==> src/rtl/coreir_mem_rv_if.sv <==
// -----------------------------------------------------------------------------
// coreir_mem_rv_if
// Bundles the write port and the valid/ready read request/response channels of
// coreir_mem_rv. Clock and reset are kept as plain ports on the memory itself.
//
// Signals:
//   wen, waddr, wdata, wmask       masked write port (never stalls)
//   rreq_valid, rreq_ready, raddr  read request handshake
//   rresp_valid, rresp_ready, rdata read response handshake
//
// Modports:
//   master  - producer/consumer side (drives write port, requests, resp ready)
//   slave   - memory side
// -----------------------------------------------------------------------------
interface coreir_mem_rv_if #(
    parameter int unsigned width = 16,
    parameter int unsigned depth = 16
);
    localparam int unsigned addr_w = $clog2(depth);

    logic              wen;
    logic [addr_w-1:0] waddr;
    logic [width-1:0]  wdata;
    logic [width-1:0]  wmask;

    logic              rreq_valid;
    logic              rreq_ready;
    logic [addr_w-1:0] raddr;

    logic              rresp_valid;
    logic              rresp_ready;
    logic [width-1:0]  rdata;

    modport master (
        output wen, waddr, wdata, wmask,
        output rreq_valid, raddr,
        input  rreq_ready,
        input  rresp_valid, rdata,
        output rresp_ready
    );

    modport slave (
        input  wen, waddr, wdata, wmask,
        input  rreq_valid, raddr,
        output rreq_ready,
        output rresp_valid, rdata,
        input  rresp_ready
    );
endinterface

==> src/rtl/coreir_mem_rv.sv <==
// -----------------------------------------------------------------------------
// coreir_mem_rv
// Single-clock memory with a masked write port and a valid/ready read port.
// Reads are accepted against a credit counter, travel through a read_latency
// stage pipeline and land in a (read_latency+1)-entry response FIFO, so a
// stalled consumer never loses data and responses stay in request order.
//
// Ports:
//   clk    - clock, everything on the rising edge
//   rst_n  - synchronous active-low reset (clears pipeline, FIFO, credits;
//            memory contents are kept)
//   bus    - coreir_mem_rv_if.slave (write port, read request, read response)
//
// Optional feature:
//   COREIR_MEM_BYPASS_EN - when defined, a read accepted on the same edge as a
//   write to the same address returns the post-write merged word; otherwise it
//   returns the pre-write word.
// -----------------------------------------------------------------------------
module coreir_mem_rv #(
    parameter int unsigned            width        = 16,
    parameter int unsigned            depth        = 16,
    parameter int unsigned            read_latency = 1,
    parameter bit                     has_init     = 1'b0,
    parameter logic [width*depth-1:0] init         = '0
) (
    input logic            clk,
    input logic            rst_n,
    coreir_mem_rv_if.slave bus
);
    localparam int unsigned addr_w = $clog2(depth);
    localparam int unsigned fifo_n = read_latency + 1;
    localparam int unsigned cnt_w  = $clog2(fifo_n + 1);
    localparam int unsigned ptr_w  = $clog2(fifo_n);

    typedef logic [width-1:0] word_t;
    typedef word_t mem_t [depth];

    function automatic mem_t init_image();
        mem_t img;
        for (int j = 0; j < depth; j++) begin
            img[j] = has_init ? init[j*width +: width] : 'x;
        end
        return img;
    endfunction

    function automatic logic [ptr_w-1:0] ptr_inc(input logic [ptr_w-1:0] p);
        return (p == ptr_w'(fifo_n - 1)) ? '0 : p + 1'b1;
    endfunction

    // NOTE: the array has no reset branch on purpose; contents survive rst_n
    // and the power-up image comes only from the declaration initialiser.
    mem_t mem_q = init_image();

    logic              rst_n_q;
    logic              accept;
    logic              pop;
    logic              push;
    word_t             merged_w;
    word_t             rd_word;

    word_t             pipe_data_q [read_latency];
    logic [read_latency-1:0] pipe_vld_q;

    word_t             fifo_q [fifo_n];
    logic [ptr_w-1:0]  wr_ptr_q, rd_ptr_q;
    logic [cnt_w-1:0]  fifo_cnt_q;
    logic [cnt_w-1:0]  cnt_q;

    // Ready looks only at registered state, so there is no path from
    // rresp_ready or rreq_valid into rreq_ready.
    assign bus.rreq_ready  = rst_n_q && (cnt_q < cnt_w'(fifo_n));
    assign bus.rresp_valid = (fifo_cnt_q != '0);
    assign bus.rdata       = bus.rresp_valid ? fifo_q[rd_ptr_q] : '0;

    assign accept = bus.rreq_valid && bus.rreq_ready;
    assign pop    = bus.rresp_valid && bus.rresp_ready;
    assign push   = pipe_vld_q[read_latency-1];

    assign merged_w = (mem_q[bus.waddr] & ~bus.wmask) | (bus.wdata & bus.wmask);

    // NOTE: every always_comb output gets a default first so no latch is inferred.
    always_comb begin
        rd_word = mem_q[bus.raddr];
`ifdef COREIR_MEM_BYPASS_EN
        if (rst_n && bus.wen && (bus.waddr == bus.raddr)) begin
            rd_word = merged_w;
        end
`endif
    end

    // NOTE: sequential state uses non-blocking assignments so every register
    // samples the pre-edge values regardless of block ordering.
    always_ff @(posedge clk) begin
        if (rst_n && bus.wen) begin
            mem_q[bus.waddr] <= merged_w;
        end
    end

    always_ff @(posedge clk) begin
        rst_n_q <= rst_n;
    end

    // Read pipeline: data path unreset, valids cleared so in-flight reads die.
    always_ff @(posedge clk) begin
        pipe_data_q[0] <= rd_word;
        for (int i = 1; i < read_latency; i++) begin
            pipe_data_q[i] <= pipe_data_q[i-1];
        end
    end

    always_ff @(posedge clk) begin
        if (!rst_n) begin
            pipe_vld_q <= '0;
        end else begin
            pipe_vld_q[0] <= accept;
            for (int i = 1; i < read_latency; i++) begin
                pipe_vld_q[i] <= pipe_vld_q[i-1];
            end
        end
    end

    // Response FIFO. Credits guarantee a push never meets a full FIFO.
    always_ff @(posedge clk) begin
        if (push) begin
            fifo_q[wr_ptr_q] <= pipe_data_q[read_latency-1];
        end
    end

    always_ff @(posedge clk) begin
        if (!rst_n) begin
            wr_ptr_q   <= '0;
            rd_ptr_q   <= '0;
            fifo_cnt_q <= '0;
            cnt_q      <= '0;
        end else begin
            if (push) wr_ptr_q <= ptr_inc(wr_ptr_q);
            if (pop)  rd_ptr_q <= ptr_inc(rd_ptr_q);

            case ({push, pop})
                2'b10:   fifo_cnt_q <= fifo_cnt_q + 1'b1;
                2'b01:   fifo_cnt_q <= fifo_cnt_q - 1'b1;
                default: fifo_cnt_q <= fifo_cnt_q;
            endcase

            // Credit covers both in-flight pipeline slots and stored responses.
            case ({accept, pop})
                2'b10:   cnt_q <= cnt_q + 1'b1;
                2'b01:   cnt_q <= cnt_q - 1'b1;
                default: cnt_q <= cnt_q;
            endcase
        end
    end
endmodule

==> src/flat_wrapper.sv <==
// flat-port wrapper written by rule: the top's interface ports become plain ports
module coreir_mem_rv_flat 
#(
    parameter int unsigned            width        = 16,
    parameter int unsigned            depth        = 16,
    parameter int unsigned            read_latency = 1,
    parameter bit                     has_init     = 1'b0,
    parameter logic [width*depth-1:0] init         = '0
)
  (clk, rst_n, bus_wen, bus_waddr, bus_wdata, bus_wmask, bus_rreq_valid, bus_raddr, bus_rreq_ready, bus_rresp_valid, bus_rdata, bus_rresp_ready);
  coreir_mem_rv_if #(.width(width), .depth(depth)) bus_i ();
  input logic clk;
  input logic rst_n;
  input wire logic [$bits(bus_i.wen)-1:0] bus_wen;
  input wire logic [$bits(bus_i.waddr)-1:0] bus_waddr;
  input wire logic [$bits(bus_i.wdata)-1:0] bus_wdata;
  input wire logic [$bits(bus_i.wmask)-1:0] bus_wmask;
  input wire logic [$bits(bus_i.rreq_valid)-1:0] bus_rreq_valid;
  input wire logic [$bits(bus_i.raddr)-1:0] bus_raddr;
  output wire logic [$bits(bus_i.rreq_ready)-1:0] bus_rreq_ready;
  output wire logic [$bits(bus_i.rresp_valid)-1:0] bus_rresp_valid;
  output wire logic [$bits(bus_i.rdata)-1:0] bus_rdata;
  input wire logic [$bits(bus_i.rresp_ready)-1:0] bus_rresp_ready;
  assign bus_i.wen = bus_wen;
  assign bus_i.waddr = bus_waddr;
  assign bus_i.wdata = bus_wdata;
  assign bus_i.wmask = bus_wmask;
  assign bus_i.rreq_valid = bus_rreq_valid;
  assign bus_i.raddr = bus_raddr;
  assign bus_rreq_ready = bus_i.rreq_ready;
  assign bus_rresp_valid = bus_i.rresp_valid;
  assign bus_rdata = bus_i.rdata;
  assign bus_i.rresp_ready = bus_rresp_ready;
  coreir_mem_rv #(.width(width), .depth(depth), .read_latency(read_latency), .has_init(has_init), .init(init)) u_core (.clk(clk), .rst_n(rst_n), .bus(bus_i));
endmodule
==> config.mk <==
export PLATFORM = ihp-sg13g2
export DESIGN_NAME = coreir_mem_rv_flat
export DESIGN_NICKNAME = d
export VERILOG_FILES = /design/src/rtl/coreir_mem_rv_if.sv /design/src/rtl/coreir_mem_rv.sv /design/src/flat_wrapper.sv
export SDC_FILE = /design/constraint.sdc
export NUM_CORES = 1
export LEC_CHECK = 0
export ABC_AREA = 1
export ABC_CLOCK_PERIOD_IN_PS = 2800
export BUFFER_PORTS_ARGS = -buffer_cell sg13g2_buf_4
export CORE_MARGIN = 25
export CORE_UTILIZATION = 50
export DETAILED_ROUTE_END_ITERATION = 16
export PLACE_DENSITY = 0.77
export SYNTH_ARGS = -nofsm -noshare
export SYNTH_HDL_FRONTEND = slang
export SYNTH_SLANG_ARGS = --single-unit
==> constraint.sdc <==
create_clock -name clk -period 2.8 [get_ports clk]
set_input_delay 0.28 -clock clk [delete_from_list [all_inputs] [get_ports clk]]
set_output_delay 0.28 -clock clk [all_outputs]
set_load 0.01 [all_outputs]
After elaboration in Yosys (flattened, before gate mapping)

Memory sizes are Yosys's and may differ from the RTL's. A register that Yosys moved wholly into a read port is not among the register bits.
Cells that the tools add are included.

Output and inout port bits: 18
RAM bits: 304
Word-level logic and storage cells: 42
Memories kept: 3
Input port bits: 45
Bits in registers: 8

Bitwise operators: 4
Add/subtract/negate cells: 6
Mux-type cells: 11
Reductions and logical operators: 7
Equality and inequality tests: 4
$lt $le $gt $ge: 1

Memory list:

| memory             | depth | bits a word | read ports | clocked after memory_dff | wr ports | line                | text |
|---|---|---|---|---|---|---|---|
| u_core.mem_q       | 16    | 16          | 2          | 0                        | 1        | coreir_mem_rv.sv:52 | `mem_t mem_q = init_image();` |
| u_core.fifo_q      | 2     | 16          | 1          | 1                        | 1        | coreir_mem_rv.sv:64 | `word_t fifo_q [fifo_n];` |
| u_core.pipe_data_q | 1     | 16          | 1          | 0                        | 1        | coreir_mem_rv.sv:61 | `word_t pipe_data_q [read_latency];` |

Operator list:

| cell                | number |
|---|---|
| $and 16x16->16      | 2 |
| $mux 16             | 1 |
| $not 16->16         | 1 |
| $or 16x16->16       | 1 |
| $mux 1              | 8 |
| $pmux 2 s2          | 2 |
| $reduce_bool 2->1   | 3 |
| $add 2x1->2 const B | 2 |
| $eq 2x1->1 const B  | 2 |
| $eq 2x2->1 const B  | 2 |
| $logic_and 1x1->1   | 4 |
| $sub 2x1->2 const B | 2 |
| $add 1x1->1 const B | 2 |
| $lt 2x2->1 const B  | 1 |

Longest topological paths before layout

Depth in word-level cells: 5
Gate-level depth with buffers: 15

Least setup slack after synthesis

OpenSTA, ideal clock, no wires.

Path type: input -> register
Start point: input port bus_waddr[1]
End point: memory u_core.mem_q[10][13] (netlist bit)
Arrival: 1.185 ns
Path buffers: 6
Slack: 1.498 ns
Required time: 2.683 ns
Stages on the path: 13
Path through: buf_8 > nor2_2 > buf_16 > buf_16 > buf_16 > a22oi_1 > nand2_1 > nand2_2 > nand3_1 > buf_8 > buf_16 > nand3_1 > nand2_2

Cells in the longest elaborated chain, start to end: 3

RTL lines:

| item               | line                | text |
|---|---|---|
| start: declaration | flat_wrapper.sv:15  | `input wire logic [$bits(bus_i.waddr)-1:0] bus_waddr;` |
| $mem_v2 16x16      | -                   |  |
| $and 16x16->16     | coreir_mem_rv.sv:79 | `assign merged_w = (mem_q[bus.waddr] & ~bus.wmask) \| (bus.wdata & bus.wmask);` |
| $or 16x16->16      | coreir_mem_rv.sv:79 |  |
| end: declaration   | coreir_mem_rv.sv:52 |  |

Parallel ways exist; a longest one is shown, timed or not.

Worst setup path after layout

Start point: input port bus_waddr[1]
End point: memory u_core.mem_q[8][6] (netlist bit)

Same word-level chain as after synthesis.

==> run metrics <==
highest routed layer Metal5; Seq/Total Area, Yosys between 40 and 50%; Worst Tran Pin Value 0.604 ns; vias in the first global route 18000; via-per-instance ratio 6.24; DRT antenna net count 0; Synth Warn # 1; pins over their fanout limit 0; outcome complete, no violations; Final Max Tran Viols 0; total CTS buffers 49; vias 18900; top cells by area in the synthesized netlist dfrbpq_1, nand2_1, nand3_1, o21ai_1, a21oi_1; RSZ-0062 raised after global routing false; Leak Pwr around 2.1 µW; dpl hpwl 67100 µm; top_reg_cell synth dfrbpq_1; WL/cell 28.6 µm; CTS tree built; Pwr Density 322 nW/µm²; Synth cell types 29; TAP cells 0; Max Clk Rate between 500 and 600 MHz; Final setup viols 0; number of diodes 0; count of hold-fix buffers inserted at cts 0; area of the die 101000 µm²; R2R depth 9; Die Span Y 318 µm; iteration count of the initial detailed-routing pass 5; Worst-Skew Late Latency 0.32 ns; all-layer global routing usage a little over a tenth; worst stage delay on the critical path ~0.28 ns; hold path endpoint u_core.rst_n_q$_DFF_P_; die width 318 µm; largest net degree at the start of global routing 9; maxcap violations 0; VDD IR max 8.82 mV; Top Ports 63; Core Area about 71000 µm²; Metal3 routed WL 39800 µm; slew margin rel. 75.9%; DR iter-0 viols approximately 1600; Most Frequent Cell on Critical Path buf_1; clock sinks 313; flop-to-flop setup slack 1.56 ns; most numerous cell in the Yosys netlist nand2_1; Hold Crit Class in -> reg; # fillers 3983; synthesized flop and latch total 313; routed wire length 86700 µm; GPL Wtd Cong around 0.52; crit path launch type input pin; largest fanout on the critical path 8; Crit. End Element flop; Final Cycle Share 64.0%; worst setup path class in -> reg; Yosys top cell by area dfrbpq_1; gr ovfl total 0; PortBufs between 60 and 70; Post-Syn Area 35900 µm²; hold-critical path depth 1; Critical R2R Capture u_core.mem_q[2][10]$_DFFE_PP_; Synth top area share 42.7%; clock-pin slew on the worst setup and hold paths 0.03 ns; post-route cell area 39400 µm²; Post-route DRC 0; Clock Tree Root buf_8; Cell Rows 70; CP Cell Sequence buf_4 -> buf_1 -> buf_1 -> buf_1 -> buf_1 -> nand3_1 -> nand2_1 -> nor2_2 -> nor2b_1 -> nor2b_1 -> nand3_1 -> buf_1 -> nand3_1 -> nand2_1; setup bufs post-CTS 0; Synth Instances 2556; CP required 3.00 ns; Final Hold Fails 0; first-pass GRT wire length 131000 µm; initial antenna violation count 0; WL Metal2 between 30000 and 40000 µm; CP arrival 1.99 ns; CTS resizes 0; Synth Area per Inst 14.0 µm²; Setup Skew between 0.01 and 0.015 ns; WL Metal4 7880 µm; Nets 3079; hold path start rst_n; fraction of layout instances using a drive strength above 1 9.53%; Crit-path slowest cell buf_1; placement-stage cell area around 37000 µm²; Layout area overhead 9.68%; synth cell count leaders nand2_1, nand3_1, dfrbpq_1; r2r startpoint u_core.mem_q[3][10]$_DFFE_PP_; Starting Density 50.7%; CP top delay family buffers and inverters; # H-tree levels 3; clock buffer depth 3; TNS Setup 0 ns; Buf/Inv on CP 6; post-route minimum period approximately 1.8 ns
-- worst register-to-register path, stage by stage (launching register included) --
cell and delay, ns:
dfrbpq_1 0.20, nand3_1 0.06, nand2_1 0.09, nor2_1 0.17
nor2b_1 0.07, nor2_1 0.07, nand3_1 0.11, buf_1 0.20
nand3_1 0.08, nand2_1 0.07
-- layout by cell type, fill, tap and decap left out, types with 29 or more instances in the layout --
cell        n
nand2_2    94
inv_1     147
dfrbpq_1  313
o21ai_1   157
tiehi     313
nand2_1   739
nor2_1     69
nor2b_1    52
a22oi_1    29
buf_1     277
nand2b_1   32
a21oi_1   146
nand3_1   457
nor2_2     51
buf_4      62
buf_16     41
-- layout make-up --
class	count	area [µm²]	area share (%)
Tie cell	313	2270	5.77
Inverter	169	1090	2.77
Clock inverter	1	5.44	0.0138
Clock buffer	50	2070	5.27
Sequential cell	313	15300	39.0
Timing Repair Buffer	342	2940	7.46
Multi-Input combinational cell	1846	15600	39.8
-- registers in the layout (all words and copies together) (netlist names), named ones only --
| name | cells |
|---|---|
| u_core.mem_q | 256 |
| u_core.fifo_q | 32 |
| u_core.pipe_data_q | 16 |
| u_core.cnt_q | 2 |
| u_core.fifo_cnt_q | 2 |
| u_core.pipe_vld_q | 1 |
| u_core.rd_ptr_q | 1 |
| u_core.rst_n_q | 1 |
| u_core.wr_ptr_q | 1 |
-- how the worst max path moves through the flow --
| stage | depth (start not counted) | slack, ns | start | end |
|---|---|---|---|---|
| 2_1_floorplan | 13 | 1.50 | bus_waddr[1] | u_core.mem_q[10][13]$_DFFE_PP_ |
| 3_3_place_gp | 13 | 0.79 | bus_waddr[0] | u_core.mem_q[10][6]$_DFFE_PP_ |
| 3_5_place_dp | 14 | 0.72 | bus_waddr[0] | u_core.mem_q[10][2]$_DFFE_PP_ |
| 4_1_cts | 7 | 0.97 | flop | bus_rdata[7] |
| 5_1_grt | 7 | 0.84 | flop | bus_rdata[7] |
| 6_report | 14 | 1.01 | bus_waddr[1] | u_core.mem_q[8][6]$_DFFE_PP_ |
-- cell families (layout without fill, tap and decap cells) --
family	Yosys count	count (layout)	synth area share (%)
AO/OA/AOI/OAI	333	333	8.58
flip-flops	313	313	42.7
other	1	313	0.0202
XOR/XNOR	2	2	0.0809
buffers and inverters	396	562	13.6
AND/OR/NAND/NOR	1511	1511	34.9
-- report_power, final --
part	total, µW	internal [µW]	switching [µW]
logic	1500	577	921
registers	7510	7080	427
clock network	3690	2360	1330
total	12700	10000	2680
-- through the flow --
stage	utilization, %	total power [µW]	hold WS [ns]	setup slack [ns]	std cells
5_1_grt	55.6	13100	0.0286	0.844	3034
2_1_floorplan	-	8620	0.263	1.50	2868
3_5_place_dp	52.7	8980	0.276	0.718	2983
3_3_place_gp	52.7	8910	0.276	0.788	2983
4_1_cts	55.6	12700	0.0398	0.975	3034
6_report	55.6	12700	0.0763	1.01	3034
-- routing by layer --
| layer | track usage (%) | vias to the layer above |
|---|---|---|
| Metal5 | 0 | - |
| Metal4 | 0.822 | 50 |
| Metal3 | 18.0 | 1171 |
| Metal2 | 25.8 | 8585 |
| Metal1 | - | 9130 |
No activity file was read; power rests on OpenSTA's default activity.
